===== src/rtl/h80cpu_uart_tx.sv =====
// UART transmit engine: byte FIFO feeding an 8N1 serializer on uart_txp.
// Frames are back-to-back when bytes are queued; baud timing restarts per frame.
module h80cpu_uart_tx #(
  parameter int CLK_FREQ   = 27000000,
  parameter int BAUD       = 115200,
  parameter int FIFO_DEPTH = 8,
  localparam int LW        = $clog2(FIFO_DEPTH + 1)
) (
  input  logic          clk,
  input  logic          reset,
  input  logic          wr_en,
  input  logic [7:0]    wr_data,
  input  logic          ovr_clr,
  output logic          full,
  output logic [LW-1:0] level,
  output logic          busy,
  output logic          overrun,
  output logic          uart_txp
);

  localparam int DIV = CLK_FREQ / BAUD;
  localparam int CW  = (DIV > 1) ? $clog2(DIV) : 1;
  localparam int PW  = $clog2(FIFO_DEPTH);

  typedef enum logic [1:0] {IDLE, START, DATA, STOP} state_t;

  state_t        state, state_n;
  logic [CW-1:0] cnt, cnt_n;
  logic [2:0]    idx, idx_n;
  logic [7:0]    shreg, shreg_n;
  logic          txp_n;
  logic          pop, push, fifo_ne, baud_last;
  logic          busy_n, ovr_n;
  logic [LW-1:0] level_n;
  logic [PW-1:0] wptr, rptr;
  logic [7:0]    mem [FIFO_DEPTH];

  assign fifo_ne   = (level != '0);
  assign baud_last = (cnt == CW'(DIV - 1));
  assign push      = wr_en && !full;
  assign level_n   = level + LW'(push) - LW'(pop);
  assign busy_n    = (state_n != IDLE) || (level_n != '0);
  // A dropped write beats a simultaneous clear.
  assign ovr_n     = (wr_en && full) || (overrun && !ovr_clr);

  always_comb begin
    state_n = state;
    cnt_n   = cnt;
    idx_n   = idx;
    shreg_n = shreg;
    txp_n   = uart_txp;
    pop     = 1'b0;
    case (state)
      IDLE: begin
        txp_n = 1'b1;
        if (fifo_ne) begin
          pop     = 1'b1;
          shreg_n = mem[rptr];
          txp_n   = 1'b0;
          cnt_n   = '0;
          state_n = START;
        end
      end
      START: begin
        if (baud_last) begin
          cnt_n   = '0;
          idx_n   = 3'd0;
          txp_n   = shreg[0];
          state_n = DATA;
        end else begin
          cnt_n = cnt + CW'(1);
        end
      end
      DATA: begin
        if (baud_last) begin
          cnt_n = '0;
          if (idx == 3'd7) begin
            txp_n   = 1'b1;
            state_n = STOP;
          end else begin
            idx_n = idx + 3'd1;
            txp_n = shreg[idx + 3'd1];
          end
        end else begin
          cnt_n = cnt + CW'(1);
        end
      end
      STOP: begin
        if (baud_last) begin
          cnt_n = '0;
          // Next queued byte starts immediately with no idle gap.
          if (fifo_ne) begin
            pop     = 1'b1;
            shreg_n = mem[rptr];
            txp_n   = 1'b0;
            state_n = START;
          end else begin
            txp_n   = 1'b1;
            state_n = IDLE;
          end
        end else begin
          cnt_n = cnt + CW'(1);
        end
      end
      default: state_n = IDLE;
    endcase
  end

  // Control state register
  always_ff @(posedge clk) begin
    if (reset) begin
      state    <= IDLE;
      cnt      <= '0;
      idx      <= 3'd0;
      wptr     <= '0;
      rptr     <= '0;
      level    <= '0;
      full     <= 1'b0;
      busy     <= 1'b0;
      overrun  <= 1'b0;
      uart_txp <= 1'b1;
    end else begin
      state    <= state_n;
      cnt      <= cnt_n;
      idx      <= idx_n;
      level    <= level_n;
      full     <= (level_n == LW'(FIFO_DEPTH));
      busy     <= busy_n;
      overrun  <= ovr_n;
      uart_txp <= txp_n;
      if (push) wptr <= wptr + PW'(1);
      if (pop)  rptr <= rptr + PW'(1);
    end
  end

  // Datapath storage
  always_ff @(posedge clk) begin
    shreg <= shreg_n;
    if (push && !reset) mem[wptr] <= wr_data;
  end

endmodule

===== config.mk =====
export PLATFORM = ihp-sg13g2
export DESIGN_NAME = h80cpu_uart_tx
export DESIGN_NICKNAME = d
export VERILOG_FILES = /design/src/rtl/h80cpu_uart_tx.sv
export SDC_FILE = /design/constraint.sdc
export NUM_CORES = 1
export LEC_CHECK = 0
export BUFFER_PORTS_ARGS = -buffer_cell sg13g2_buf_2
export CAP_MARGIN = 30
export CORE_MARGIN = 17
export CORE_UTILIZATION = 50
export CTS_BUF_LIST = sg13g2_buf_8
export DETAILED_ROUTE_END_ITERATION = 12
export GPL_ROUTABILITY_DRIVEN = 1
export GPL_TIMING_DRIVEN = 0
export PLACE_DENSITY = 0.72
export SLEW_MARGIN = 15
export SYNTH_ARGS = -nofsm -noshare
export SYNTH_HDL_FRONTEND = slang
export SYNTH_SLANG_ARGS = --single-unit

===== constraint.sdc =====
create_clock -name clk -period 1.5 [get_ports clk]
set_clock_uncertainty 0.15 [all_clocks]
set_input_delay 0.375 -clock clk [delete_from_list [all_inputs] [get_ports clk]]
set_output_delay 0.375 -clock clk [all_outputs]
set_load 0.05 [all_outputs]

# [Yosys cells after proc, flatten, opt, wreduce, memory -nomap -nowiden]
# Memory sizes are Yosys's and may differ from the RTL's. A register that Yosys moved wholly into a read port is not among the register bits.
# Cells that the tools add are included.
[totals] ff_bits=35 mem_bits_rw=64 in_bits=12 out_inout_bits=8 memories=1
[mem_list] memory="mem" depth=8 word_bits=8 read_ports=1 rd_ports_with_merged_regs=1 wr=1 line="36" rtl="logic [7:0] mem [FIFO_DEPTH];"
[classes] n_addsub=6 n_lt_le_gt_ge=1 n_eq_ne=11 n_mux=32 reduce_logical=19
[ops] op="$mux W8" n=4
[ops] op="$pmux W8 S2" n=2
[ops] op="$mux W3" n=5
[ops] op="$mux W1" n=11
[ops] op="$mux W2" n=5
[ops] op="$ne A2 B2 Y1 const B" n=5
[ops] op="$add A3 B1 Y3 const B" n=3
[ops] op="$add A8 B1 Y8 const B" n=1
[ops] op="$eq A8 B8 Y1 const B" n=1
[ops] op="$pmux W2 S4" n=1
[ops] op="$reduce_bool A4 Y1" n=2
[ops] op="$pmux W3 S2" n=1
[ops] op="$reduce_bool A2 Y1" n=3
[ops] op="$add A4 B1 Y4" n=1
[ops] op="$eq A2 B2 Y1 const B" n=2
[ops] op="$eq A4 B4 Y1 const B" n=1
[ops] op="$logic_and A1 B1 Y1" n=4
[ops] op="$lt A3 B4 Y1 const B" n=1
[ops] op="$pmux W1 S4" n=1
[ops] op="$reduce_and A4 Y1" n=1
[ops] op="$sub A4 B1 Y4" n=1
[ops] op="$bmux W1 S3" n=1
[ops] op="$eq A3 B3 Y1 const B" n=1
[ops] op="$logic_not A1 Y1" n=3
[ops] op="other kinds (7)" n=8

# [Longest topological paths before layout]
# Gate-level depths: netlist of the first run.
[depth] word_depth=7 mapped_depth=10 ltp_nobuf=6

# [Worst setup path after synthesis of the first run]
# Ideal clock, no wire load.
[synth_timing] path_kind="input to register" start="input port wr_en" end="memory mem[7][0]" setup_time_ns=0.122 arrival_ns=1.278 slack_ns=-0.050 path_stages=7 cell_sequence="nor2b_1 -> buf_2 -> nand2_1 -> nor2_1 -> and3_1 -> buf_1 -> mux2_1"
[synth_via] elab_chain_cells=4
[synth_rtl] item="from (decl)" line="11" rtl="input logic wr_en,"
[synth_rtl] item="$logic_and A1 B1 Y1" line="40" rtl="assign push = wr_en && !full;"
[synth_rtl] item="$logic_and A1 B1 Y1" line="139" rtl="if (push && !reset) mem[wptr] <= wr_data;"
[synth_rtl] item="$mux W1" line="139"
[synth_rtl] item="$mux W1 (implied by the code)" line="139"
[synth_rtl] item="to (decl)" line="36"
# No other way between the ends.

# [Worst setup path in the final report of the first run]
[layout_timing] start="register cnt[3]" end="register rptr[2]"
[layout_via] elab_chain_cells=3
[layout_rtl] item="from (decl)" line="28" rtl="logic [CW-1:0] cnt, cnt_n;"
[layout_rtl] item="from (signal assigned)" line="124" rtl="cnt <= cnt_n;"
[layout_rtl] item="$eq A8 B8 Y1" line="39" rtl="assign baud_last = (cnt == CW'(DIV - 1));"
[layout_rtl] item="$mux W1" line="89" rtl="if (baud_last) begin"
[layout_rtl] item="$pmux W1 S2" line="53" rtl="case (state)"
[layout_rtl] item="to (signal assigned)" line="132" rtl="if (pop) rptr <= rptr + PW'(1);"
[layout_rtl] item="to (decl)" line="35" rtl="logic [PW-1:0] wptr, rptr;"
# No other way between the ends.
# A chain may end at the register's enable or synchronous reset.

==> flow_summary.yaml, run 1 <==
status:
  status: "finished, violations left"
  violations: "max-fanout violations, negative setup slack"
power:
  switchingPower_mw: 1.82
  swShare: 0.222
  power_frac_comb: 0.257
  powerDensity_nw_per_um2: 761
  power.total_mw: 8.18
  pwr-share-seq: 0.559
  p_int_mw: 6.36
  clockPowerShare: 0.184
  peakVddDrop_v: 0.0137
  p_leak_nw: 460
die:
  die_width_um: 168
  num_tap_cells: 0
  floorplan.die_area_um2: 28200
  io_pins: 20
  start_util: 0.524
  num_rows: 34
  core-area_um2: 17100
  die_y_um: 168
synthesis:
  ys_ff_latch: 102
  netlist_top_cells_count: "dfrbpq_1 (102), mux2_1 (66), nor2_1 (37)"
  synth-seq-area-share: 0.556
  ys_types: 31
  synth_cells: 420
  synthTopCellsByArea: "dfrbpq_1 (56%), mux2_1 (13%), mux4_1 (6.8%)"
  synth_area_leader_cell: "dfrbpq_1"
  synth_area_per_cell_um2: 21.4
  netlist_area_um2: 8980
  yosysWarnings: 1
  synth_top_area_frac: 0.556
  yosysMostFrequentCell: "dfrbpq_1"
  synthFlopType: "dfrbpq_1"
cells_and_area:
  layout.nets: 598
  drive_gt1_frac: 0.118
  final_cells: 594
  antenna_cells: 0
  syn_to_final_growth_pct: 19.7
  postLayoutCoreUtil: 0.627
place:
  dp_cells: 547
  finalWeightedCongestion: 0.453
  io_buffers: 11
  hpwl_mm: 9.99
critical_path:
  setup.worst_path.start_class: "flop"
  timing.rr.end: "rptr[2]$_SDFFE_PP0P_"
  ff2ff_setup_slack_ns: -0.02
  worstPathMaxFanout: 6
  crit_type: "flop to flop"
  r2r_cells: 10
  r2r-start: "cnt[3]$_SDFFE_PP0P_"
  worstPathArrival_ns: 1.48
  worst_ep_required_time_ns: 1.46
  crit_path_end_kind: "flop"
timing:
  min_period_ns: 1.52
  hold_violations: 0
  hold-worst-slack_ns: 0.162
  rsz0062_at_grt: "yes"
  setup_viol: 2
  tns_ns: -0.0465
  drv_fanout: 1
  fin_ws_ns: -0.0233
  tightest_slew_ns: 0.300
  max_freq_mhz: 656
  final_max_slew_viol_count: 0
  relSlewSlack: 0.880
  fin_crit_sh: 1.02
clock_tree:
  path_clk_slew_ns: 0.03
  cts_tree: "done"
  clockBufferDepth: 2
  cts_sinks: 102
  ctsHoldBuffers: 0
  cts_root_buffer: "buf_8"
  clk_latency_ns: 0.23
  cts_max_level: 4
  numCtsBuffers: 17
global_routing:
  grt_util_metal4: 0
  use_metal2: 0.190
  antenna_found_initial: 0
  gr-total-overflow: 0
  busiest_layer: "Metal2"
  grtUsageTotal: 0.0711
  grt_max_degree: 17
  metal3_usage: 0.105
  grt_pass1_wl_mm: 22.8
  grt_pass1_vias: 3524
route:
  routedWlPerCell_um: 23.3
  wirelength_mm: 13.8
  drt-vias-per-instance: 5.71
  via_count: 3389
  antenna_left: 0
  drtIter0Drc: 179
  drc_errors: 0
  first_pass_iters: 4
min_path:
  hold_path_end: "shreg[6]$_DFFE_PP_"
  holdCritPathClass: "flop to flop"
  worstHoldStart: "shreg[6]$_DFFE_PP_"
  hold_depth: 2
run:
  maxCapViolCount: 0
-- flip-flops by register name (all words and copies together) (netlist names), named ones only --
signal	cells
busy	1
cnt	8
full	1
idx	3
level	4
mem	64
overrun	1
rptr	3
shreg	8
state	2
uart_txp	1
wptr	3
-- worst max path at each step --
| stage | to | start | slack (ns) |
|---|---|---|---|
| floorplan | level[2]$_SDFF_PP0_ | cnt[0]$_SDFFE_PP0P_ | 0.01 |
| global placement | mem[7][6]$_DFFE_PP_ | wr_en | -0.19 |
| detailed placement | shreg[5]$_DFFE_PP_ | state[1]$_SDFF_PP0_ | -0.44 |
| CTS | level[2]$_SDFF_PP0_ | cnt[0]$_SDFFE_PP0P_ | -0.07 |
| global route | flop | cnt[3]$_SDFFE_PP0P_ | -0.08 |
| finish | rptr[2]$_SDFFE_PP0P_ | cnt[3]$_SDFFE_PP0P_ | -0.02 |
-- power by group through the flow --
stage                     logic (mW)  clock network, mW  registers, mW
after floorplan                 1.26                  0           4.62
after global placement          1.63                  0           4.58
after detailed placement        1.72                  0           4.59
after CTS                       2.08               1.54           4.56
after global routing            2.30               1.64           4.62
final                           2.11               1.50           4.57
-- stage by stage --
stage	setup WS, ns	cell area (µm²)
2_1_floorplan	0.0120	9720
3_3_place_gp	-0.191	9820
3_5_place_dp	-0.443	9930
4_1_cts	-0.0734	10700
5_1_grt	-0.0781	10800
6_report	-0.0233	10800
-- cells by family after synthesis --
family,count (synthesis),share of synthesized area
other,1,0.000808
xor gates and xnor gates,9,0.0145
and+or+nand+nor,116,0.112
buffers and inverters,47,0.0461
muxes,82,0.201
AOI/OAI and AO/OA,63,0.0687
DFF,102,0.556
-- critical path: stages (launching register included) --
cell and delay [ns]:
dfrbpq_2 0.20, nor2b_2 0.11, nand4_1 0.12, buf_4 0.10
o21ai_1 0.08, buf_2 0.12, buf_8 0.08, buf_16 0.07
nand4_1 0.16, xor2_1 0.15, nor2_2 0.07
-- area by class of cell --
class,instances,area (µm²)
plain buffers,38,396
clock buffers,17,401
clock inverters,10,54.4
fillers,853,6400
inverters,6,34.5
multi-input cells,270,3600
flip-flops and latches,102,5010
tie cells,102,740
repair buffers,49,513
-- cells in the final DEF (no fill, tap or decap), drive strengths merged, types with 4 or more instances in the layout --
| cell | count |
|---|---|
| a22oi | 6 |
| o21ai | 19 |
| nor3 | 4 |
| xor2 | 4 |
| nand2b | 8 |
| nand4 | 6 |
| mux4 | 16 |
| inv | 16 |
| xnor2 | 5 |
| buf | 104 |
| tiehi | 102 |
| and2 | 10 |
| a21oi | 32 |
| nor2b | 21 |
| nand3 | 9 |
| nor2 | 37 |
| dfrbpq | 102 |
| a221oi | 4 |
| mux2 | 66 |
| nand2 | 13 |
-- timing repair --
action,4_1_cts,5_1_grt
setup buffers,12,12
pin swaps,7,7
endpoints found under the setup margin,55,78
resized for setup,28,18
-- per-layer routing --
layer,up-vias,wire (µm)
Metal5,-,0
Metal4,0,290
Metal3,71,5650
Metal2,1503,7890
Metal1,1815,-
Power figures use the tool's default switching activity.
==> run 2, diff against run 1 <==
CORE_ASPECT_RATIO = 1.2   (was unset)
CORE_UTILIZATION = 52   (was 50)
CTS_BUF_LIST = sg13g2_buf_4 sg13g2_buf_8   (was sg13g2_buf_8)
PLACE_DENSITY = 0.74   (was 0.72)
==> run 2 against run 1 <==
  * The flow still finishes with violations (max-fanout violations, negative setup slack)
  * Utilization grew 1.4 points
  * Sequential share of layout area grew 0.18 points
  * Critical path depth is the same
  * Die area shrank 2.9%
  * Cell count shrank 1.3%
  * Maximum frequency shrank 1.3%
  * Routed wire length grew 3.1%
  * Sequential power is essentially flat
  * First-iteration DRC count grew 46%
  * Worst setup slack lost 0.020 ns
  * Global-route usage grew 0.28 points
  * Combinational power is essentially flat
==> flow_summary.yaml, run 2 (synthesis results as in run 1) <==
critical_path:
  r2r-start: "cnt[6]$_SDFFE_PP0P_"
  worst_ep_required_time_ns: 1.47
  crit_type: "flop to flop"
  worstPathArrival_ns: 1.51
  r2r_cells: 10
  cp_cell_sequence: "nor2b_2, nand4_1, buf_4, o21ai_1, buf_2, and2_1, buf_8, buf_16, mux2_1, mux2_1"
  timing.rr.end: "level[2]$_SDFF_PP0_"
  setup.worst_path.start_class: "flop"
  crit_path_end_kind: "flop"
  crit_buf_inv: 4
  slowest_delay_ns: 0.20
  cp_slowest_cell: "dfrbpq_2"
  cp_top_family: "buffers and inverters"
  crit_top_cell: "mux2_1"
  worstPathMaxFanout: 5
  ff2ff_setup_slack_ns: -0.04
timing:
  rsz0062_at_grt: "yes"
  relSlewSlack: 0.873
  drv_fanout: 1
  fin_crit_sh: 1.03
  fin_ws_ns: -0.0431
  setup_viol: 2
  final_max_slew_viol_count: 0
  tightest_slew_ns: 0.319
  hold_violations: 0
  max_freq_mhz: 648
  min_period_ns: 1.54
power:
  p_leak_nw: 440
  powerDensity_nw_per_um2: 766
  peakVddDrop_v: 0.0120
route:
  drt-vias-per-instance: 5.87
  via_count: 3441
  wirelength_mm: 14.3
  antenna_left: 0
  first_pass_iters: 4
  drtIter0Drc: 262
  drc_errors: 0
  routedWlPerCell_um: 24.3
cells_and_area:
  top_register: "mem"
  drive_gt1_frac: 0.125
  fillers: 794
  antenna_cells: 0
  final_design_area_no_fill_um2: 10700
  layout.nets: 590
  syn_to_final_growth_pct: 19.3
  reg_top3: "mem (64), cnt (8), shreg (8)"
  final_cells: 586
  final_common_cell: "tiehi"
  largest_reg_flops: 64
  most-common-layout-cells: "tiehi (102), dfrbpq_1 (95), mux2_1 (66)"
place:
  io_buffers: 11
  dpl_cell_area_um2: 9930
  finalWeightedCongestion: 0.451
  dp_cells: 547
  hpwl_mm: 10.2
  dp_slack_ns: -0.446
global_routing:
  grt_max_degree: 17
  antenna_found_initial: 0
  gr-total-overflow: 0
  grt_pass1_vias: 3571
  grt_pass1_wl_mm: 23.0
  grtUsageTotal: 0.0739
min_path:
  hold_depth: 2
  worstHoldStart: "shreg[6]$_DFFE_PP_"
  hold_path_end: "shreg[6]$_DFFE_PP_"
  holdCritPathClass: "flop to flop"
clock_tree:
  cts_root_buffer: "buf_8"
  numCtsBuffers: 17
  path_clk_slew_ns: 0.03
  ctsHoldBuffers: 0
  cts_tree: "done"
  clockBufferDepth: 2
  clk_latency_ns: 0.23
  cts_max_level: 4
  cts_sinks: 102
die:
  core-area_um2: 16700
  start_util: 0.537
  num_rows: 37
  floorplan.die_area_um2: 27400
  io_pins: 20
  die_width_um: 154
  die_y_um: 178
  num_tap_cells: 0
status:
  status: "finished, violations left"
  violations: "max-fanout violations, negative setup slack"
run:
  maxCapViolCount: 0
==> run 2: cell count changes in the layout (fill, tap and decap cells not counted) <==
cell	delta
nand2_1	-1
a21oi_2	+2
buf_4	+1
dfrbpq_1	-1
nand2_2	+1
buf_2	-2
dfrbpq_2	+1
buf_1	-7
a21oi_1	-2
==> run 2: worst register-to-register path, stage by stage, from the launching register on <==
cell and delay (ns):
dfrbpq_2 0.20, nor2b_2 0.12, nand4_1 0.12, buf_4 0.11
o21ai_1 0.08, buf_2 0.12, and2_1 0.11, buf_8 0.08
buf_16 0.07, mux2_1 0.16, mux2_1 0.13
==> run 2: timing repair <==
| action | in CTS | in global routing |
|---|---|---|
| gates resized for setup | 28 | 20 |
| endpoints found under the setup margin | 55 | 87 |
| pin swaps | 4 | 6 |
| setup buffers | 8 | 7 |
==> run 2: worst max path at each step <==
| stage | startpoint | end | slack (ns) | cells after the start |
|---|---|---|---|---|
| 3_5_place_dp | state[1]$_SDFF_PP0_ | shreg[5]$_DFFE_PP_ | -0.45 | 13 |
| 5_1_grt | cnt[6]$_SDFFE_PP0P_ | level[2]$_SDFF_PP0_ | -0.11 | 10 |
| 4_1_cts | cnt[0]$_SDFFE_PP0P_ | level[2]$_SDFF_PP0_ | -0.08 | 11 |
| 2_1_floorplan | cnt[0]$_SDFFE_PP0P_ | level[2]$_SDFF_PP0_ | 0.01 | 9 |
| 6_report | cnt[6]$_SDFFE_PP0P_ | level[2]$_SDFF_PP0_ | -0.04 | 10 |
| 3_3_place_gp | wr_en | mem[7][1]$_DFFE_PP_ | -0.21 | 8 |
==> run 2: metal layers <==
layer	vias to the layer above	routed length, µm	global-route usage
Metal5	-	0	0
Metal4	0	418	0
Metal3	83	5570	0.103
Metal2	1557	8280	0.205
Metal1	1801	-	-
==> run 2: layout make-up <==
cell class	instances	area, µm²	area share
clock buffer	17	401	0.0374
tie	102	740	0.0691
timing repair buffer	41	468	0.0437
multi-input combinational	270	3620	0.338
buffer	38	386	0.0361
sequential	102	5010	0.468
clock inverter	10	54.4	0.00508
inverter	6	34.5	0.00322
==> run 2: where the power goes <==
part / switching [mW] / internal, mW
sequential: 0.196 / 4.38
clock: 0.670 / 0.846
combinational: 0.994 / 1.11
total: 1.86 / 6.34
==> run 2: per-stage QoR <==
stage | power, mW | hold slack (ns) | setup TNS, ns | util
2_1_floorplan | 5.89 | 0.129 | 0 | -
3_3_place_gp | 6.20 | 0.142 | -9.39 | 0.588
3_5_place_dp | 6.32 | 0.146 | -22.39 | 0.594
4_1_cts | 8.13 | 0.158 | -0.219 | 0.635
5_1_grt | 8.56 | 0.176 | -0.902 | 0.641
6_report | 8.20 | 0.160 | -0.0604 | 0.641
==> run 3, diff against run 2 <==
ABC_AREA = 1   (was unset)
==> run 3 against run 2 <==
  * The flow finishes with violations (max-fanout violations)
  * Non-clock buffer count increased by 28
  * Sequential power up 7.9%
  * Utilization is 1.4 points higher
  * Die area rose by 0.45%
  * Register-to-register slack better by 0.06 ns
  * Synthesized area up 0.57%
  * Largest cell class unchanged
  * Maximum frequency grew 4.0%
  * Global-route usage is 1.1 points higher
  * Critical path type unchanged
  * Combinational power up 2%
==> flow_summary.yaml, run 3 <==
route:
  first_pass_iters: 5
  routedWlPerCell_um: 21.6
  wl_metal2_mm: 9.76
  antenna_left: 0
  drc_errors: 0
  wl_metal4_um: 977
  wirelength_mm: 17.1
  metal3_length_mm: 6.31
  via_count: 4458
  drtIter0Drc: 358
  drt-vias-per-instance: 5.64
critical_path:
  r2r_cells: 10
  worstPathMaxFanout: 5
  setup.worst_path.start_class: "flop"
  r2r-start: "state[0]$_SDFF_PP0_"
  crit_type: "flop to flop"
  crit_path_end_kind: "flop"
  worstPathArrival_ns: 1.44
  timing.rr.end: "full$_SDFF_PP0_"
  ff2ff_setup_slack_ns: 0.02
  worst_ep_required_time_ns: 1.46
timing:
  final_max_slew_viol_count: 0
  min_period_ns: 1.48
  tightest_slew_ns: 0.275
  fin_ws_ns: 0.0160
  rsz0062_at_grt: "yes"
  max_freq_mhz: 674
  drv_fanout: 1
  setup_viol: 0
  hold_violations: 0
  tns_ns: 0
  relSlewSlack: 0.890
  fin_crit_sh: 0.989
global_routing:
  grt_pass1_wl_mm: 26.5
  grtUsageTotal: 0.0853
  grt_pass1_vias: 4297
  grt_max_degree: 17
  antenna_found_initial: 0
  gr-total-overflow: 0
clock_tree:
  cts_sinks: 102
  cts_tree: "done"
  path_clk_slew_ns: 0.03
  ctsHoldBuffers: 0
  cts_root_buffer: "buf_8"
  cts_max_level: 4
  numCtsBuffers: 17
  clk_latency_ns: 0.23
  clockBufferDepth: 2
synthesis:
  synthTopCellsByArea: "dfrbpq_1 (55%), o21ai_1 (10%), nand2_1 (7.9%)"
  yosysMostFrequentCell: "o21ai_1"
  yosysWarnings: 1
  ys_types: 28
  netlist_area_um2: 9030
  synth_area_per_cell_um2: 15.4
  synthFlopType: "dfrbpq_1"
  synth-seq-area-share: 0.553
  synth_cells: 586
  synth_area_leader_cell: "dfrbpq_1"
  ys_ff_latch: 102
  synth_top_area_frac: 0.553
  netlist_top_cells_count: "o21ai_1 (103), dfrbpq_1 (102), nand2_1 (98)"
cells_and_area:
  reg_top3: "mem (64), cnt (8), shreg (8)"
  antenna_cells: 0
  largest_reg_flops: 64
  final_common_cell: "o21ai_1"
  top_register: "mem"
  layout.nets: 794
  final_cells: 790
  syn_to_final_growth_pct: 21.8
  final_design_area_no_fill_um2: 11000
  drive_gt1_frac: 0.152
  most-common-layout-cells: "o21ai_1 (103), tiehi (102), nand2_1 (90), dfrbpq_1 (90), inv_1 (63)"
status:
  status: "finished, violations left"
  violations: "max-fanout violations"
die:
  die_width_um: 154
  start_util: 0.538
  die_y_um: 178
  core-area_um2: 16800
  num_tap_cells: 0
  io_pins: 20
  num_rows: 37
  floorplan.die_area_um2: 27500
power:
  power_frac_comb: 0.250
  p_int_mw: 6.38
  clockPowerShare: 0.176
  p_leak_nw: 408
  switchingPower_mw: 2.22
  powerDensity_nw_per_um2: 782
  pwr-share-seq: 0.574
  peakVddDrop_v: 0.0179
  swShare: 0.259
min_path:
  holdCritPathClass: "flop to flop"
  hold_depth: 2
  worstHoldStart: "mem[2][3]$_DFFE_PP_"
  hold_path_end: "mem[2][3]$_DFFE_PP_"
place:
  dpl_cell_area_um2: 10100
  hpwl_mm: 12.7
  io_buffers: 18
  finalWeightedCongestion: 0.487
  dp_slack_ns: -0.636
  dp_cells: 727
run:
  maxCapViolCount: 0
[run 3: routing by layer]
metal	share of wire	track usage	vias up
Metal1	-	-	2306
Metal2	0.57	0.238	1987
Metal3	0.37	0.117	160
Metal4	0.057	0.00117	5
Metal5	0.0018	0	-
[run 3: power by group through the flow]
stage / clock network (mW) / logic, mW / registers, mW
2_1_floorplan: 0 / 1.36 / 5.00
3_3_place_gp: 0 / 1.85 / 4.93
3_5_place_dp: 0 / 1.95 / 4.96
4_1_cts: 1.54 / 2.01 / 4.93
5_1_grt: 1.64 / 2.40 / 4.98
6_report: 1.52 / 2.15 / 4.94
[run 3: kinds of logic after synthesis]
group	Yosys count	share of synthesized area
AND/OR/NAND/NOR	243	0.225
other	1	0.000804
flip-flops	102	0.553
XOR/XNOR	3	0.00482
AO/OA/AOI/OAI	142	0.145
buffers and inverters	95	0.0709
[run 3: worst max-delay path, stage by stage, from the launching register on]
cell and delay (ns):
dfrbpq_2 0.20, xor2_1 0.12, nor2_2 0.12, buf_1 0.10, nand4_1 0.13, nand2_2 0.08, buf_1 0.08, nand3_1 0.12
nand3b_1 0.07, nand3_1 0.12, nor2b_2 0.06
[run 3: how the worst max path moves through the flow]
stage / slack [ns] / to / start / depth (start not counted)
3_3_place_gp: -0.26 / mem[4][3]$_DFFE_PP_ / wr_en / 8
2_1_floorplan: 0.002 / full$_SDFF_PP0_ / level[1]$_SDFF_PP0_ / 12
6_report: 0.02 / full$_SDFF_PP0_ / state[0]$_SDFF_PP0_ / 10
3_5_place_dp: -0.64 / mem[1][6]$_DFFE_PP_ / reset / 11
5_1_grt: -0.07 / full$_SDFF_PP0_ / state[0]$_SDFF_PP0_ / 9
4_1_cts: 0.004 / mem[4][4]$_DFFE_PP_ / wr_en / 9
[run 3: cell type report]
cell class                 count  area (µm²)
sequential                   102        5020
tie                          102         740
multi-input combinational    388        3430
clock buffer                  17         401
inverter                      64         376
buffer                        29         278
clock inverter                10        54.4
timing repair buffer          78         695
fill                         884        5790
[run 3: per-stage QoR]
stage | hold WS (ns) | power [mW] | util
after floorplan | 0.107 | 6.36 | -
after global placement | 0.124 | 6.78 | 0.592
after detailed placement | 0.129 | 6.91 | 0.601
after CTS | 0.140 | 8.48 | 0.634
after global routing | 0.152 | 9.03 | 0.655
final | 0.140 | 8.60 | 0.655
[run 3: repair_timing]
| action | CTS | global route |
|---|---|---|
| gates resized for setup | 22 | 44 |
| pin swaps | 4 | 17 |
| setup buffers | 6 | 32 |
| endpoints found under the setup margin | 62 | 63 |
